--- src/rtl/outputport_pkg.sv ---
// rtl/outputport_pkg.sv - shared FSM encodings and default widths for the egress output port
package outputport_pkg;

    localparam int OP_DEFAULT_DW = 8;
    localparam int OP_DEFAULT_AW = 2;

    typedef enum logic [1:0] {
        OP_IDLE    = 2'd0,
        OP_SETUP   = 2'd1,
        OP_WAIT_HI = 2'd2,
        OP_WAIT_LO = 2'd3
    } op_state_e;

endpackage

--- src/rtl/outputport_sync2.sv ---
// rtl/outputport_sync2.sv - two-flop synchroniser with synchronous active-high clear
module outputport_sync2 (
    input  logic clk_i,
    input  logic reset_i,
    input  logic d_i,
    output logic q_o
);

    logic meta_q;
    logic sync_q;

    // Two capture stages; the second stage is the only one used by logic downstream
    always_ff @(posedge clk_i) begin
        if (reset_i) begin
            meta_q <= 1'b0;
            sync_q <= 1'b0;
        end else begin
            meta_q <= d_i;
            sync_q <= meta_q;
        end
    end

    assign q_o = sync_q;

endmodule

--- src/rtl/outputport.sv ---
// rtl/outputport.sv - sync-to-async 4-phase bundled-data transmitter, optional watchdog under OUTPORT_TIMEOUT_EN
module outputport
    import outputport_pkg::*;
#(
    parameter int DW      = OP_DEFAULT_DW,
    parameter int AW      = OP_DEFAULT_AW,
    parameter int TIMEOUT = 255
) (
    input  logic          clk_outputport,
    input  logic          reset,
    input  logic          in_valid,
    output logic          in_ready,
    input  logic [DW-1:0] in_data,
    output logic          req,
    input  logic          ack,
    output logic [DW-1:0] data_out,
    output logic          busy,
    output logic          err
);

    localparam int            DEPTH   = 1 << AW;
    localparam logic [AW:0]   PTR_ONE = (AW + 1)'(1);

    logic ack_s;

    outputport_sync2 u_ack_sync (
        .clk_i   (clk_outputport),
        .reset_i (reset),
        .d_i     (ack),
        .q_o     (ack_s)
    );

    logic [DW-1:0] fifo_mem_q [DEPTH];
    logic [AW:0]   wr_ptr_q;
    logic [AW:0]   wr_ptr_d;
    logic [AW:0]   rd_ptr_q;
    logic [AW:0]   rd_ptr_d;
    logic          fifo_full;
    logic          fifo_empty;
    logic          push;
    logic          pop;

    op_state_e     state_q;
    logic          req_q;
    logic [DW-1:0] data_out_q;

    // The wrap bit distinguishes a full FIFO from an empty one at equal addresses
    assign fifo_empty = (wr_ptr_q == rd_ptr_q);
    assign fifo_full  = (wr_ptr_q[AW-1:0] == rd_ptr_q[AW-1:0]) && (wr_ptr_q[AW] != rd_ptr_q[AW]);

    // A pop never frees a slot for a push in the same cycle; a stale ack_s blocks new transfers
    assign push     = in_valid && !fifo_full;
    assign pop      = (state_q == OP_IDLE) && !fifo_empty && !ack_s;
    assign wr_ptr_d = push ? (wr_ptr_q + PTR_ONE) : wr_ptr_q;
    assign rd_ptr_d = pop  ? (rd_ptr_q + PTR_ONE) : rd_ptr_q;

    // FIFO storage is written without reset; validity is tracked by the pointers alone
    always_ff @(posedge clk_outputport) begin
        if (push) begin
            fifo_mem_q[wr_ptr_q[AW-1:0]] <= in_data;
        end
    end

    // Pointer registers; reset discards any buffered words
    always_ff @(posedge clk_outputport) begin
        if (reset) begin
            wr_ptr_q <= '0;
            rd_ptr_q <= '0;
        end else begin
            wr_ptr_q <= wr_ptr_d;
            rd_ptr_q <= rd_ptr_d;
        end
    end

    // 4-phase handshake FSM: data is loaded one cycle before req rises and held until the next load
    always_ff @(posedge clk_outputport) begin
        if (reset) begin
            state_q    <= OP_IDLE;
            req_q      <= 1'b0;
            data_out_q <= '0;
        end else begin
            case (state_q)
                OP_IDLE: begin
                    if (pop) begin
                        data_out_q <= fifo_mem_q[rd_ptr_q[AW-1:0]];
                        state_q    <= OP_SETUP;
                    end
                end
                OP_SETUP: begin
                    req_q   <= 1'b1;
                    state_q <= OP_WAIT_HI;
                end
                OP_WAIT_HI: begin
                    if (ack_s) begin
                        req_q   <= 1'b0;
                        state_q <= OP_WAIT_LO;
                    end
                end
                OP_WAIT_LO: begin
                    if (!ack_s) begin
                        state_q <= OP_IDLE;
                    end
                end
                default: begin
                    req_q   <= 1'b0;
                    state_q <= OP_IDLE;
                end
            endcase
        end
    end

    assign in_ready = !fifo_full;
    assign req      = req_q;
    assign data_out = data_out_q;
    assign busy     = !fifo_empty || (state_q != OP_IDLE);

`ifdef OUTPORT_TIMEOUT_EN
    localparam int             TCW       = $clog2(TIMEOUT + 2);
    localparam logic [TCW-1:0] TMO_LIMIT = TCW'(TIMEOUT);
    localparam logic [TCW-1:0] TMO_ONE   = TCW'(1);

    logic           waiting;
    logic           state_adv;
    logic [TCW-1:0] tmo_cnt_q;
    logic [TCW-1:0] tmo_cnt_d;
    logic           err_q;

    assign waiting   = (state_q == OP_WAIT_HI) || (state_q == OP_WAIT_LO);
    assign state_adv = ((state_q == OP_WAIT_HI) && ack_s) || ((state_q == OP_WAIT_LO) && !ack_s);
    assign tmo_cnt_d = (tmo_cnt_q == TMO_LIMIT) ? tmo_cnt_q : (tmo_cnt_q + TMO_ONE);

    // Watchdog: counts cycles spent in one wait state; flags a stalled peer without aborting
    always_ff @(posedge clk_outputport) begin
        if (reset) begin
            tmo_cnt_q <= '0;
            err_q     <= 1'b0;
        end else if (!waiting || state_adv) begin
            tmo_cnt_q <= '0;
        end else begin
            tmo_cnt_q <= tmo_cnt_d;
            if (tmo_cnt_d == TMO_LIMIT) begin
                err_q <= 1'b1;
            end
        end
    end

    assign err = err_q;
`else
    assign err = 1'b0;
`endif

endmodule
--- config.mk ---
export PLATFORM = asap7
export DESIGN_NAME = outputport
export DESIGN_NICKNAME = d
export VERILOG_FILES = /design/src/rtl/outputport_pkg.sv /design/src/rtl/outputport_sync2.sv /design/src/rtl/outputport.sv
export SDC_FILE = /design/constraint.sdc
export NUM_CORES = 1
export LEC_CHECK = 0
export CAP_MARGIN = 20
export CORE_ASPECT_RATIO = 1.4
export CORE_MARGIN = 0.75
export CORE_UTILIZATION = 50
export CORNER = BC
export CTS_CLUSTER_DIAMETER = 40
export DETAILED_ROUTE_END_ITERATION = 7
export DONT_BUFFER_PORTS = 1
export GPL_ROUTABILITY_DRIVEN = 0
export PLACE_DENSITY_LB_ADDON = 0.05
export SLEW_MARGIN = 20
export SYNTH_ARGS = -nofsm -noshare
export SYNTH_HDL_FRONTEND = slang
export SYNTH_HIERARCHICAL = 1
export SYNTH_MINIMUM_KEEP_SIZE = 0
export SYNTH_SLANG_ARGS = --single-unit
export TNS_END_PERCENT = 30
--- constraint.sdc ---
# times in ps, capacitances in fF
create_clock -name clk_outputport -period 280 [get_ports clk_outputport]
set_clock_uncertainty 15 [all_clocks]
set_input_delay 42 -clock clk_outputport [delete_from_list [all_inputs] [get_ports clk_outputport]]
set_output_delay 42 -clock clk_outputport [all_outputs]
set_load 1 [all_outputs]
==> Yosys cells after proc, flatten, opt, wreduce, memory -nomap -nowiden <==
Memories as Yosys holds them, arrays and structs flattened. A register that Yosys moved wholly into a read port is not among the register bits.
Cells that the tools add are included.
{ "op_classes": {"n_addsub": 2, "eq_ne": 9, "muxes": 8, "reduce_logical": 14} }
{ "ops": {"columns": ["op", "n"], "rows": [
  ["2-bit case mux with 4 select lines", 1],
  ["3-bit by 1-bit adder with 3-bit output (second input constant)", 2],
  ["2-bit two-way mux", 3],
  ["2-bit == test (second input constant)", 2],
  ["1-bit logical AND", 4],
  ["2-bit inequality test (second input constant)", 2],
  ["2-bit AND reduction", 2],
  ["2-bit nonzero test", 2],
  ["3-bit == test", 1],
  ["1-bit zero test", 3],
  ["1-bit two-way mux", 3],
  ["3-bit AND reduction", 1],
  ["2-bit by 1-bit == test with 1-bit output (second input constant)", 1],
  ["2-bit == test", 1],
  ["2-bit zero test", 1],
  ["2-bit by 1-bit inequality test with 1-bit output (second input constant)", 1],
  ["1-bit case mux with 2 select lines", 1],
  ["1-bit logical OR", 1],
  ["1-bit inequality test", 1]
]} }
{ "totals": {"reg_bits": 11, "ram_bits": 32, "out_inout_bits": 12, "elab_cells": 40, "memories": 1} }
{ "memory_table": {"columns": ["memory", "depth", "width", "read_ports", "rd_ports_with_merged_regs", "wr", "line", "source"], "rows": [
  ["fifo_mem_q", 4, 8, 1, 1, 1, "outputport.sv:33", "logic [DW-1:0] fifo_mem_q [DEPTH];"]
]} }

==> Longest topological paths before layout <==
Gate-level depths: netlist of the first run.
{ "depth": {"word_depth": 6, "mapped_depth": 6} }

==> Cells and area by module <==
The synthesis of the first run kept the hierarchy.
{ "by_module_without_submodules": {"columns": ["mod", "instances", "cells_per_inst", "area_per_inst_um2", "seq_area_each_um2"], "rows": [
  ["outputport", 1, 264, 34.584, 14.288],
  ["outputport_sync2", 1, 6, 0.919, 0.583]
]} }

==> Worst setup path in the final report of the first run <==
{ "layout_timing": {"from": "register wr_ptr_q[1]", "to": "output port busy"} }
{ "layout_via": {"elab_chain_cells": 3} }
{ "layout_rtl": {"columns": ["element", "line", "source"], "rows": [
  ["start, declared", "outputport.sv:34", "logic [AW:0] wr_ptr_q;"],
  ["start signal, assigned", "outputport.sv:70", "wr_ptr_q <= wr_ptr_d;"],
  ["3-bit == test", "outputport.sv:48", "assign fifo_empty = (wr_ptr_q == rd_ptr_q);"],
  ["1-bit zero test", "outputport.sv:115", "assign busy = !fifo_empty || (state_q != OP_IDLE);"],
  ["1-bit logical OR", "outputport.sv:115", null],
  ["end, declared", "outputport.sv:17", "output logic busy,"]
]} }
Every way passes these cells.

==> impl_summary.log, run 1 <==
[metrics] Initial Utilization: roughly half
[metrics] top cells by area in the synthesized netlist: DFFHQNx1 42%, OA211x2 7.9%, AND3x1 6.9%
[metrics] count of final hold-check violations: 0
[metrics] io pins: 24
[metrics] Distinct cells, synth: 34
[metrics] Total Die Area: roughly 99 sq um
[metrics] M3 track demand over resource: 18.0%
[metrics] reported max-cap violation count: 0
[metrics] M4 Usage GRT: 1.97%
[metrics] area of all placed cells without fillers: 38.5 sq um
[metrics] M2 demand-to-capacity share in global routing: ~18%
[metrics] Crit Path Category: flop to primary output
[metrics] area occupied by multi-input gates: 16.8 sq um
[metrics] Vias: 2,309
[metrics] post-synthesis cell area: 35.5 sq um
[metrics] global-route wire length before repair: 1040 um
[metrics] max-slew violation total from the final report: 0
[metrics] row count: 36
[metrics] commonest cells after routing, fill and taps aside: 51 x DFFHQNx1, 42 x INVx1, 28 x AND3x1, 26 x BUFx2, 25 x NAND2x1
[metrics] fraction of layout cells with a size suffix above 1: 32.6%
[metrics] headroom to the max-slew limit: between 70% and 80%
[metrics] commonest non-fill, non-tap cell in the layout: DFFHQNx1
[metrics] footprint of the flip-flops and latches: around 15 sq um
[metrics] instance area after placement: 36.2 sq um
[metrics] number of CTS-inserted buffers: 5
[metrics] net count after synthesis: 282
[metrics] Post-Syn Area per Cell: 0.131 sq um
[metrics] endpoints failing setup: 0
[metrics] relative contribution of combinational cells to total power: about two fifths
[metrics] power density cells: 28,200 nW/um^2
[metrics] fillcell total: approximately 390
[metrics] Crit path largest cell delay: 65 ps
[metrics] Area Growth Syn to Fin: 8.34%
[metrics] placeable core area: 68.8 sq um
[metrics] Pre-antenna DRT Iters: 2
[metrics] highest fanout seen on the critical path: 7
[metrics] peak supply drop: roughly 0.005 V
[metrics] min-delay worst type: primary input to flop
[metrics] worst skew pair latency: 43 ps
[metrics] via count of the first global-routing pass: 2,113
[metrics] Sw Share: 33.6%
[metrics] height of the chip: 11.5 um
[metrics] data arrival time of the worst path: 194 ps
[metrics] max frequency: between 3000 and 4000 MHz
[metrics] critical path launch point type: flop
[metrics] number of synthesized register bits: 51
[metrics] cells after synthesis: 270
[metrics] Post-Place Setup Slack: 62.3 ps
[metrics] clock tree from TritonCTS: done
[metrics] die outline width: 8.62 um
[metrics] list of cells traversed by the critical path: XOR2x1 -> OR3x1 -> NOR2x1 -> INVx1
[metrics] maximum number of pins on one net before global-route repair: 37
[metrics] number of warnings reported in the yosys synthesis log: 33
[metrics] vias per cell: around 6.4
[metrics] library cell occupying the most area in the post-synthesis netlist: DFFHQNx1
[metrics] level count of the clock H-tree: 2
[metrics] CTS clk-pin slew, worst paths: about 36 ps
[metrics] RSZ-0062 raised after global routing: false
[metrics] Root Buffer Master: BUFx2
[metrics] average detailed-routed wire length per instance: between 1.5 and 2 um
[metrics] Largest delay share family, worst path: flip-flops
[metrics] antenna diode instance count: 0
[metrics] endpoint required time on the critical path: 223 ps
[metrics] Pint: 0.000720 W
[metrics] post-detail-place hpwl: 430 um
[metrics] core utilization of the finished layout: 55.9%
[metrics] Tot Pwr: 0.00109 W
[metrics] Critical Path End Type: primary output
[metrics] routed wire length: 648 um
[metrics] share of the clock period used by the worst path: about nine tenths
[metrics] Yosys top cell area share: a little over two fifths
[metrics] most utilized layer in the global route result: M3
[metrics] grt ovf: 0
[metrics] accumulated negative setup slack: 0 ps
[metrics] iteration-0 DRC count of the detailed router: 24
[metrics] result of the run: complete, no violations
[metrics] combined global-route utilization of all metal layers: 8.22%
[metrics] post-detailed-route count of antenna-violating nets: 0
[metrics] Final #Nets: 299
[metrics] CTS-repair resized insts: 0
[metrics] Tmin final: 251 ps
[metrics] maximum number of buffers from clock root to sink: 2
[metrics] number of remaining DRC errors: 0
[metrics] static leakage: 22.8 nW
[metrics] count of port buffers added during placement: 0
[metrics] cell with the biggest individual delay on the critical path: DFFHQNx1
[metrics] proportion of power drawn by the clock network: 13.8%
[metrics] setup ws final: ~29 ps
[metrics] Num Clock Sinks: 51
[metrics] fraction of power consumed by sequential logic: 45.8%
[metrics] worst path bufs/invs: 1
[metrics] portion of the post-synthesis area used by sequential elements: roughly two fifths
[metrics] actual slew at the worst max-slew pin: 74.1 ps
[metrics] reported net switching power: 0.000365 W
## worst register-to-register path, stage delays in order (launching register included)
cell and delay, ps:
DFFHQNx1 67, XOR2x1 25, OA31x2 43, BUFx6f 28, AND3x1 23, AO21x1 12
## logic make-up after synthesis
| logic type | Yosys count | share of synthesized area, % |
|---|---|---|
| AO/OA/AOI/OAI | 67 | 21.1 |
| XOR/XNOR | 7 | 3.37 |
| other | 1 | 0.123 |
| AND/OR/NAND/NOR | 86 | 22.8 |
| buffers and inverters | 58 | 10.7 |
| flip-flops | 51 | 41.9 |
## synthesized netlist by cell type
| library cell | n |
|---|---|
| AND2x2 | 3 |
| AND2x4 | 2 |
| AND3x1 | 28 |
| AND3x2 | 2 |
| AND4x1 | 1 |
| AO21x1 | 18 |
| AO21x2 | 9 |
| AO31x2 | 2 |
| AOI211x1 | 1 |
| AOI21x1 | 1 |
| BUFx12f | 2 |
| BUFx2 | 4 |
| BUFx3 | 3 |
| BUFx4 | 1 |
| BUFx6f | 5 |
| DFFHQNx1 | 51 |
| INVx1 | 42 |
| INVx2 | 1 |
| NAND2x1 | 25 |
| NAND2x2 | 3 |
| NAND3x1 | 1 |
| NOR2x1 | 7 |
| OA211x2 | 24 |
| OA21x2 | 10 |
| OA31x2 | 2 |
| OR2x2 | 1 |
| OR3x1 | 4 |
| OR4x1 | 8 |
| OR5x1 | 1 |
| TIELOx1 | 1 |
| XNOR2x1 | 3 |
| XNOR2x2 | 1 |
| XOR2x1 | 2 |
| XOR2x2 | 1 |
## sequential cells by signal, summed over array words and instances, names as in the netlist
register and cells:
data_out 8, req 1, rd_ptr_q 3, u_ack_sync/meta_q 1, fifo_mem_q 32, wr_ptr_q 3, state_q 2, u_ack_sync/q_o 1
## layer usage
layer  wire length [um]  part of all wire (%)  vias to the layer above
M6                    0                     0                        0
M1                    -                     -                      926
M5                   11                   1.7                        0
M4                   38                   5.9                       19
M7                    0                     0                        -
M3                  333                    51                       91
M2                  266                    41                     1273
## power by group through the flow
stage | Combinational (W) | Clock (W) | Sequential (W)
after global routing | 0.000459 | 0.000158 | 0.000502
after floorplan | 0.000413 | 0 | 0.000503
after global placement | 0.000417 | 0 | 0.000509
after detailed placement | 0.000417 | 0 | 0.000510
final | 0.000438 | 0.000150 | 0.000497
after CTS | 0.000437 | 0.000151 | 0.000498
## per-stage QoR
step | std cells | hold slack (ps)
floorplan | 270 | 17.4
global placement | 331 | 19.3
detailed placement | 331 | 19.0
CTS | 360 | 4.78
global route | 360 | 2.93
finish | 360 | 4.69
## repair_timing
item / in CTS / in global routing
setup buffers: 0 / 0
hold endpoints to repair: 38 / 0
hold buffers: 21 / 0
## cell type report
cell class / count / share of cell area (%)
clock buffer: 6 / 1.55
clock inverter: 2 / 0.455
inverter: 43 / 4.93
multi-input combinational: 160 / 43.6
sequential: 51 / 38.7
tap: 72 / 5.46
tie: 1 / 0.114
timing repair buffer: 25 / 5.19
## worst paths after layout
kind,slack (ps),start,cells past startpoint,endpoint
worst min-delay path,5,ack,3,u_ack_sync/meta_q
worst max register to register,56,wr_ptr_q[1],5,fifo_mem_q[3][5]
worst max-delay path,29,wr_ptr_q[1],4,busy
worst min register to register,22,u_ack_sync/meta_q,1,u_ack_sync/q_o
Note: power is estimated with default switching activity, not from simulation.
==> inputs of run 2 (changes only) <==
--- a/config.mk
+++ b/config.mk
@@ -6,6 +6,8 @@
 export NUM_CORES = 1
 export LEC_CHECK = 0
 export CAP_MARGIN = 20
+export CELL_PAD_IN_SITES_DETAIL_PLACEMENT = 1
+export CELL_PAD_IN_SITES_GLOBAL_PLACEMENT = 1
 export CORE_ASPECT_RATIO = 1.4
 export CORE_MARGIN = 0.75
 export CORE_UTILIZATION = 50
==> run 2 against run 1 <==
Sequential cell count unchanged. Critical path depth unchanged. Global-route usage increased by 0.32 points. Non-clock buffer count increased by 1. Die area unchanged. Fmax increased by 0.20%. Wire length increased by 1.9%. Largest power group unchanged.
==> impl_summary.log, run 2 (synthesis results as in run 1) <==
[metrics] critical path launch point type: flop
[metrics] data arrival time of the worst path: ~190 ps
[metrics] placeable core area: 68.8 sq um
[metrics] share of the clock period used by the worst path: 89.3%
[metrics] peak supply drop: 0.00591 V
[metrics] endpoint required time on the critical path: approximately 220 ps
[metrics] die outline width: 8.62 um
[metrics] Num Clock Sinks: 51
[metrics] combined global-route utilization of all metal layers: 8.54%
[metrics] number of cells traversed by the worst hold path: 3
[metrics] commonest non-fill, non-tap cell in the layout: DFFHQNx1
[metrics] io pins: 24
[metrics] end of the worst register-to-register path: fifo_mem_q[0][2]
[metrics] fraction of layout cells with a size suffix above 1: 32.9%
[metrics] Crit Path Category: flop to primary output
[metrics] count of port buffers added during placement: 0
[metrics] Final #Nets: 300
[metrics] power density cells: 27,900 nW/um^2
[metrics] Crit path largest cell delay: 48 ps
[metrics] iteration-0 DRC count of the detailed router: 49
[metrics] origin of the worst min-delay path: ack
[metrics] cell count of the worst reg-to-reg path: 5
[metrics] list of cells traversed by the critical path: BUFx3 -> XNOR2x1 -> AND3x1 -> INVx1
[metrics] Vias: 2,257
[metrics] worst reg2reg startpoint: rd_ptr_q[1]
[metrics] Initial Utilization: 51.6%
[metrics] global-route wire length before repair: 1080 um
[metrics] number of remaining DRC errors: 0
[metrics] level count of the clock H-tree: 2
[metrics] number of CTS-inserted buffers: 5
[metrics] Worst Hold Path EP: u_ack_sync/meta_q
[metrics] routed wire length: 660 um
[metrics] post-detailed-route count of antenna-violating nets: 0
[metrics] number of flip-flops in the largest register: 32
[metrics] commonest cells after routing, fill and taps aside: 51 x DFFHQNx1, 42 x INVx1, 28 x AND3x1, 28 x BUFx2, 25 x NAND2x1
[metrics] clock tree from TritonCTS: done
[metrics] vias per cell: between 6 and 7
[metrics] height of the chip: 11.5 um
[metrics] headroom to the max-slew limit: approximately 74%
[metrics] highest fanout seen on the critical path: 36
[metrics] grt ovf: 0
[metrics] maximum number of buffers from clock root to sink: 2
[metrics] RSZ-0062 raised after global routing: false
[metrics] Pre-antenna DRT Iters: 3
[metrics] accumulated negative setup slack: 0 ps
[metrics] row count: 36
[metrics] Tmin final: 250 ps
[metrics] min-delay worst type: primary input to flop
[metrics] number of buffers added for setup after CTS: 0
[metrics] actual slew at the worst max-slew pin: 84.6 ps
[metrics] max frequency: 4000 MHz
[metrics] Total Die Area: 98.9 sq um
[metrics] crit path launch: rd_ptr_q[1]
[metrics] Root Buffer Master: BUFx2
[metrics] setup slack of the worst register-to-register path: 54 ps
[metrics] count of final hold-check violations: 0
[metrics] area of all placed cells without fillers: ~38 sq um
[metrics] maximum number of pins on one net before global-route repair: 37
[metrics] endpoints failing setup: 0
[metrics] via count of the first global-routing pass: between 2,000 and 2,500
[metrics] worst skew pair latency: 42 ps
[metrics] cell with the biggest individual delay on the critical path: DFFHQNx1
[metrics] result of the run: complete, no violations
[metrics] post-detail-place hpwl: 466 um
[metrics] average detailed-routed wire length per instance: 1.83 um
[metrics] max-slew violation total from the final report: 0
[metrics] Area Growth Syn to Fin: 8.34%
[metrics] antenna diode instance count: 0
[metrics] Critical Path End Type: primary output
[metrics] instance area after placement: 36.2 sq um
[metrics] reported max-cap violation count: 0
[metrics] CTS clk-pin slew, worst paths: 32 ps
[metrics] static leakage: between 20 and 25 nW
[metrics] fillcell total: 507
[metrics] core utilization of the finished layout: between 50 and 60%
-- run 2: cell count changes in the layout (fill, tap and decap cells not counted) --
cell | before | now
BUFx2 | 26 | 28
BUFx3 | 2 | 4
BUFx6f | 2 | 1
INVx3 | 1 | 0
INVx5 | 1 | 0
-- run 2: area by class of cell --
cell class                      count  area, sq um  area share (%)
Sequential cell                    51         14.9            38.7
Multi-Input combinational cell    160         16.8            43.6
Tie cell                            1       0.0437           0.114
Inverter                           43         1.90            4.93
Clock buffer                        8        0.744            1.93
Timing Repair Buffer               26         2.03            5.27
Tap cell                           72         2.10            5.46
-- run 2: power breakdown --
group | switching, W | internal (W) | total, W | leakage, nW
logic | 0.000213 | 0.000216 | 0.000429 | 14.1
clock network | 0.0000861 | 0.0000578 | 0.000144 | 0.533
registers | 0.0000525 | 0.000447 | 0.000499 | 8.04
-- run 2: what timing repair did --
action,in CTS,in global routing
resized for setup,0,0
hold buffers,18,3
endpoints found under the hold margin,38,3
-- run 2: stage by stage --
stage	hold WS, ps	worst slack, ps	cells	power (W)
floorplan	17.4	96.2	270	0.000916
finish	6.50	29.9	361	0.00107
detailed placement	17.9	53.5	332	0.000926
global route	5.16	20.8	361	0.00111
global placement	18.1	56.3	332	0.000923
CTS	0.0913	27.2	358	0.00108
-- run 2: worst max-delay path by stage --
| stage | cells past startpoint | to |
|---|---|---|
| after floorplan | 6 | wr_ptr_q[2] |
| after global placement | 5 | rd_ptr_q[2] |
| after detailed placement | 5 | rd_ptr_q[2] |
| after CTS | 4 | in_ready |
| after global routing | 4 | in_ready |
| final | 4 | in_ready |
-- run 2: worst max-delay path, delay by kind of cell, from the launching register on --
| family | cells | cell delay, ps |
|---|---|---|
| xor+xnor | 1 | 30 |
| buf+inv | 2 | 47 |
| flops | 1 | 48 |
| simple gates | 1 | 23 |
-- run 2: routing by layer --
| metal | GRT usage, % | up-vias | wire length [um] |
|---|---|---|---|
| M7 | 0 | - | 0 |
| M6 | 0 | 0 | 0 |
| M5 | 2.24 | 0 | 17 |
| M4 | 2.01 | 17 | 35 |
| M3 | 18.2 | 70 | 335 |
| M2 | 18.9 | 1241 | 272 |
| M1 | - | 929 | - |
==> inputs of run 3 (changes only) <==
--- a/config.mk
+++ b/config.mk
@@ -5,6 +5,7 @@
 export SDC_FILE = /design/constraint.sdc
 export NUM_CORES = 1
 export LEC_CHECK = 0
+export ABC_AREA = 1
 export CAP_MARGIN = 20
 export CELL_PAD_IN_SITES_DETAIL_PLACEMENT = 1
 export CELL_PAD_IN_SITES_GLOBAL_PLACEMENT = 1
==> constraint.sdc (replaced) <==
# times in ps, capacitances in fF
create_clock -name clk_outputport -period 300 [get_ports clk_outputport]
set_clock_uncertainty 15 [all_clocks]
set_input_delay 45 -clock clk_outputport [delete_from_list [all_inputs] [get_ports clk_outputport]]
set_output_delay 45 -clock clk_outputport [all_outputs]
set_load 1 [all_outputs]
==> run 3 against run 2 <==
Synthesized cell count grew 13%. Synthesized area up 7.3%. Power decreased by 1.9%. Clock power is 14% lower. Largest power group is now combinational logic. Final cell count increased by 8.9%. Clock-buffer cell count unchanged.
==> impl_summary.log, run 3 <==
[metrics] max frequency: 3790 MHz
[metrics] Crit Path Category: flop to flop
[metrics] portion of the post-synthesis area used by sequential elements: 39.0%
[metrics] cell with the most instances after synthesis: INVx1
[metrics] Distinct cells, synth: 25
[metrics] antenna diode instance count: 0
[metrics] Total Die Area: about 100 sq um
[metrics] reported max-cap violation count: 0
[metrics] number of flip-flops in the largest register: 32
[metrics] Critical Path End Type: flop
[metrics] Yosys top cell area share: around two fifths
[metrics] count of port buffers added during placement: 0
[metrics] clock tree from TritonCTS: done
[metrics] endpoints failing setup: 0
[metrics] core utilization of the finished layout: roughly 54%
[metrics] level count of the clock H-tree: 2
[metrics] Root Buffer Master: BUFx2
[metrics] endpoint required time on the critical path: between 300 and 400 ps
[metrics] post-route worst hold slack: 2.34 ps
[metrics] number of CTS-inserted buffers: 5
[metrics] Area Growth Syn to Fin: 7.65%
[metrics] post-layout instance count excluding filler cells: between 300 and 400
[metrics] Final #Nets: 328
[metrics] CTS clk-pin slew, worst paths: 32 ps
[metrics] share of the clock period used by the worst path: 87.9%
[metrics] library cell occupying the most area in the post-synthesis netlist: DFFHQNx1
[metrics] footprint of the flip-flops and latches: 14.9 sq um
[metrics] critical path launch point type: flop
[metrics] Post-Syn Area per Cell: between 0.1 and 0.15 sq um
[metrics] data arrival time of the worst path: 281 ps
[metrics] peak supply drop: 0.00461 V
[metrics] Num Clock Sinks: 51
[metrics] grt ovf: 0
[metrics] combined global-route utilization of all metal layers: around 8.6%
[metrics] accumulated negative setup slack: 0 ps
[metrics] Vias: 2,299
[metrics] commonest non-fill, non-tap cell in the layout: INVx1
[metrics] min-delay worst type: primary input to flop
[metrics] most used standard cells in the synthesized netlist: 55 x INVx1, 51 x DFFHQNx1, 43 x NAND2x1
[metrics] vias per cell: 5.85
[metrics] average detailed-routed wire length per instance: between 1.5 and 2 um
[metrics] RSZ-0062 raised after global routing: false
[metrics] fillcell total: 549
[metrics] power density cells: 25,600 nW/um^2
[metrics] Initial Utilization: 50.6%
[metrics] count of final hold-check violations: 0
[metrics] static leakage: 23.9 nW
[metrics] net count after synthesis: 318
[metrics] io pins: 24
[metrics] headroom to the max-slew limit: 68.7%
[metrics] cells after synthesis: 306
[metrics] via count of the first global-routing pass: between 2,000 and 2,500
[metrics] height of the chip: 11.8 um
[metrics] number of remaining DRC errors: 0
[metrics] global-route wire length before repair: 1090 um
[metrics] maximum number of pins on one net before global-route repair: 21
[metrics] Pre-antenna DRT Iters: 3
[metrics] result of the run: complete, no violations
[metrics] placed cell count: 374
[metrics] placeable core area: between 70 and 80 sq um
[metrics] max-slew violation total from the final report: 0
[metrics] maximum number of buffers from clock root to sink: 2
[metrics] post-detail-place hpwl: 492 um
[metrics] routed wire length: 676 um
[metrics] number of synthesized register bits: 51
[metrics] top cells by area in the synthesized netlist: DFFHQNx1 39%, NAND2x1 9.9%, OAI21x1 9.8%
[metrics] row count: 38
[metrics] post-detailed-route count of antenna-violating nets: 0
[metrics] commonest cells after routing, fill and taps aside: 55 x INVx1, 51 x DFFHQNx1, 43 x NAND2x1, 32 x OAI21x1, 26 x NOR2x1
[metrics] Tmin final: 264 ps
[metrics] number of warnings reported in the yosys synthesis log: 33
[metrics] worst skew pair latency: 43 ps
[metrics] actual slew at the worst max-slew pin: 100 ps
[metrics] highest fanout seen on the critical path: 19
[metrics] die outline width: 8.88 um
[metrics] setup slack of the worst register-to-register path: about 36 ps
[metrics] primary flip-flop cell chosen by synthesis mapping: DFFHQNx1
[metrics] post-synthesis cell area: 38.1 sq um
[metrics] async set or reset register ratio after synthesis: 0%
[metrics] area occupied by multi-input gates: 19.5 sq um
[metrics] iteration-0 DRC count of the detailed router: 36
[metrics] fraction of layout cells with a size suffix above 1: 18.3%
## run 3: cell types whose count changed after synthesis, sizes merged, moves of 7 or more
cell   delta
AOI22     +8
OAI21    +32
OR4       -7
AO21      -8
OA211    -22
INV      +13
NAND3     +7
NAND2    +19
NOR2     +22
AND3     -21
## run 3: cells by family after synthesis
kind of cell	count (synthesis)	share of synthesized area (%)
and+or+nand+nor	103	26.3
AOI/OAI and AO/OA	74	21.5
buffers and inverters	69	9.64
DFF	51	39.0
xor gates and xnor gates	8	3.44
other	1	0.115
## run 3: worst paths after layout
kind                            cells after the start               from             end
worst min register to register                      1  u_ack_sync/meta_q  u_ack_sync/q_o
worst max register to register                      6        rd_ptr_q[1]     wr_ptr_q[2]
worst max-delay path                                6        rd_ptr_q[1]     wr_ptr_q[2]
worst min-delay path                                2              reset     rd_ptr_q[2]
## run 3: metrics by stage
| step | area (sq um) | setup WS, ps | power (W) |
|---|---|---|---|
| 3_3_place_gp | 39.5 | 43.0 | 0.000930 |
| 6_report | 41.0 | 36.4 | 0.00105 |
| 4_1_cts | 41.0 | 35.9 | 0.00106 |
| 2_1_floorplan | 38.1 | 92.5 | 0.000892 |
| 3_5_place_dp | 39.5 | 38.5 | 0.000934 |
| 5_1_grt | 41.0 | 26.4 | 0.00109 |
## run 3: cell type report
cell class | count | share of cell area, %
Tie cell | 1 | 0.107
Timing Repair Buffer | 16 | 3.02
Tap cell | 76 | 5.40
Multi-Input combinational cell | 185 | 47.6
Inverter | 56 | 6.01
Clock buffer | 8 | 1.64
Sequential cell | 51 | 36.3
## run 3: what timing repair did
item                                   CTS  global route
setup buffers                            0             0
resized for setup                        0             0
endpoints found under the hold margin   31             0
hold buffers                            11             0
## run 3: metal layers
metal	GRT usage, %	vias up	routed length (um)	share of wire, %
M1	-	965	-	-
M7	0	-	0	0
M2	17.3	1240	260	38
M3	19.5	72	368	54
M4	2.11	22	30	4.4
M5	2.46	0	16	2.4
M6	0	0	0	0
## run 3: where the power goes
part | leakage, nW | switching, W | internal [W]
Sequential | 8.03 | 0.0000403 | 0.000399
Combinational | 15.4 | 0.000281 | 0.000207
Clock | 0.435 | 0.0000815 | 0.0000430
Total | 23.9 | 0.000403 | 0.000649
## run 3: worst max-delay path: stages (launching register included)
cell,delay [ps]
DFFHQNx1,61
XOR2x1,24
NOR2x1,19
AOI21x1,41
NAND2x2,49
AND2x2,32
NOR2x1,8
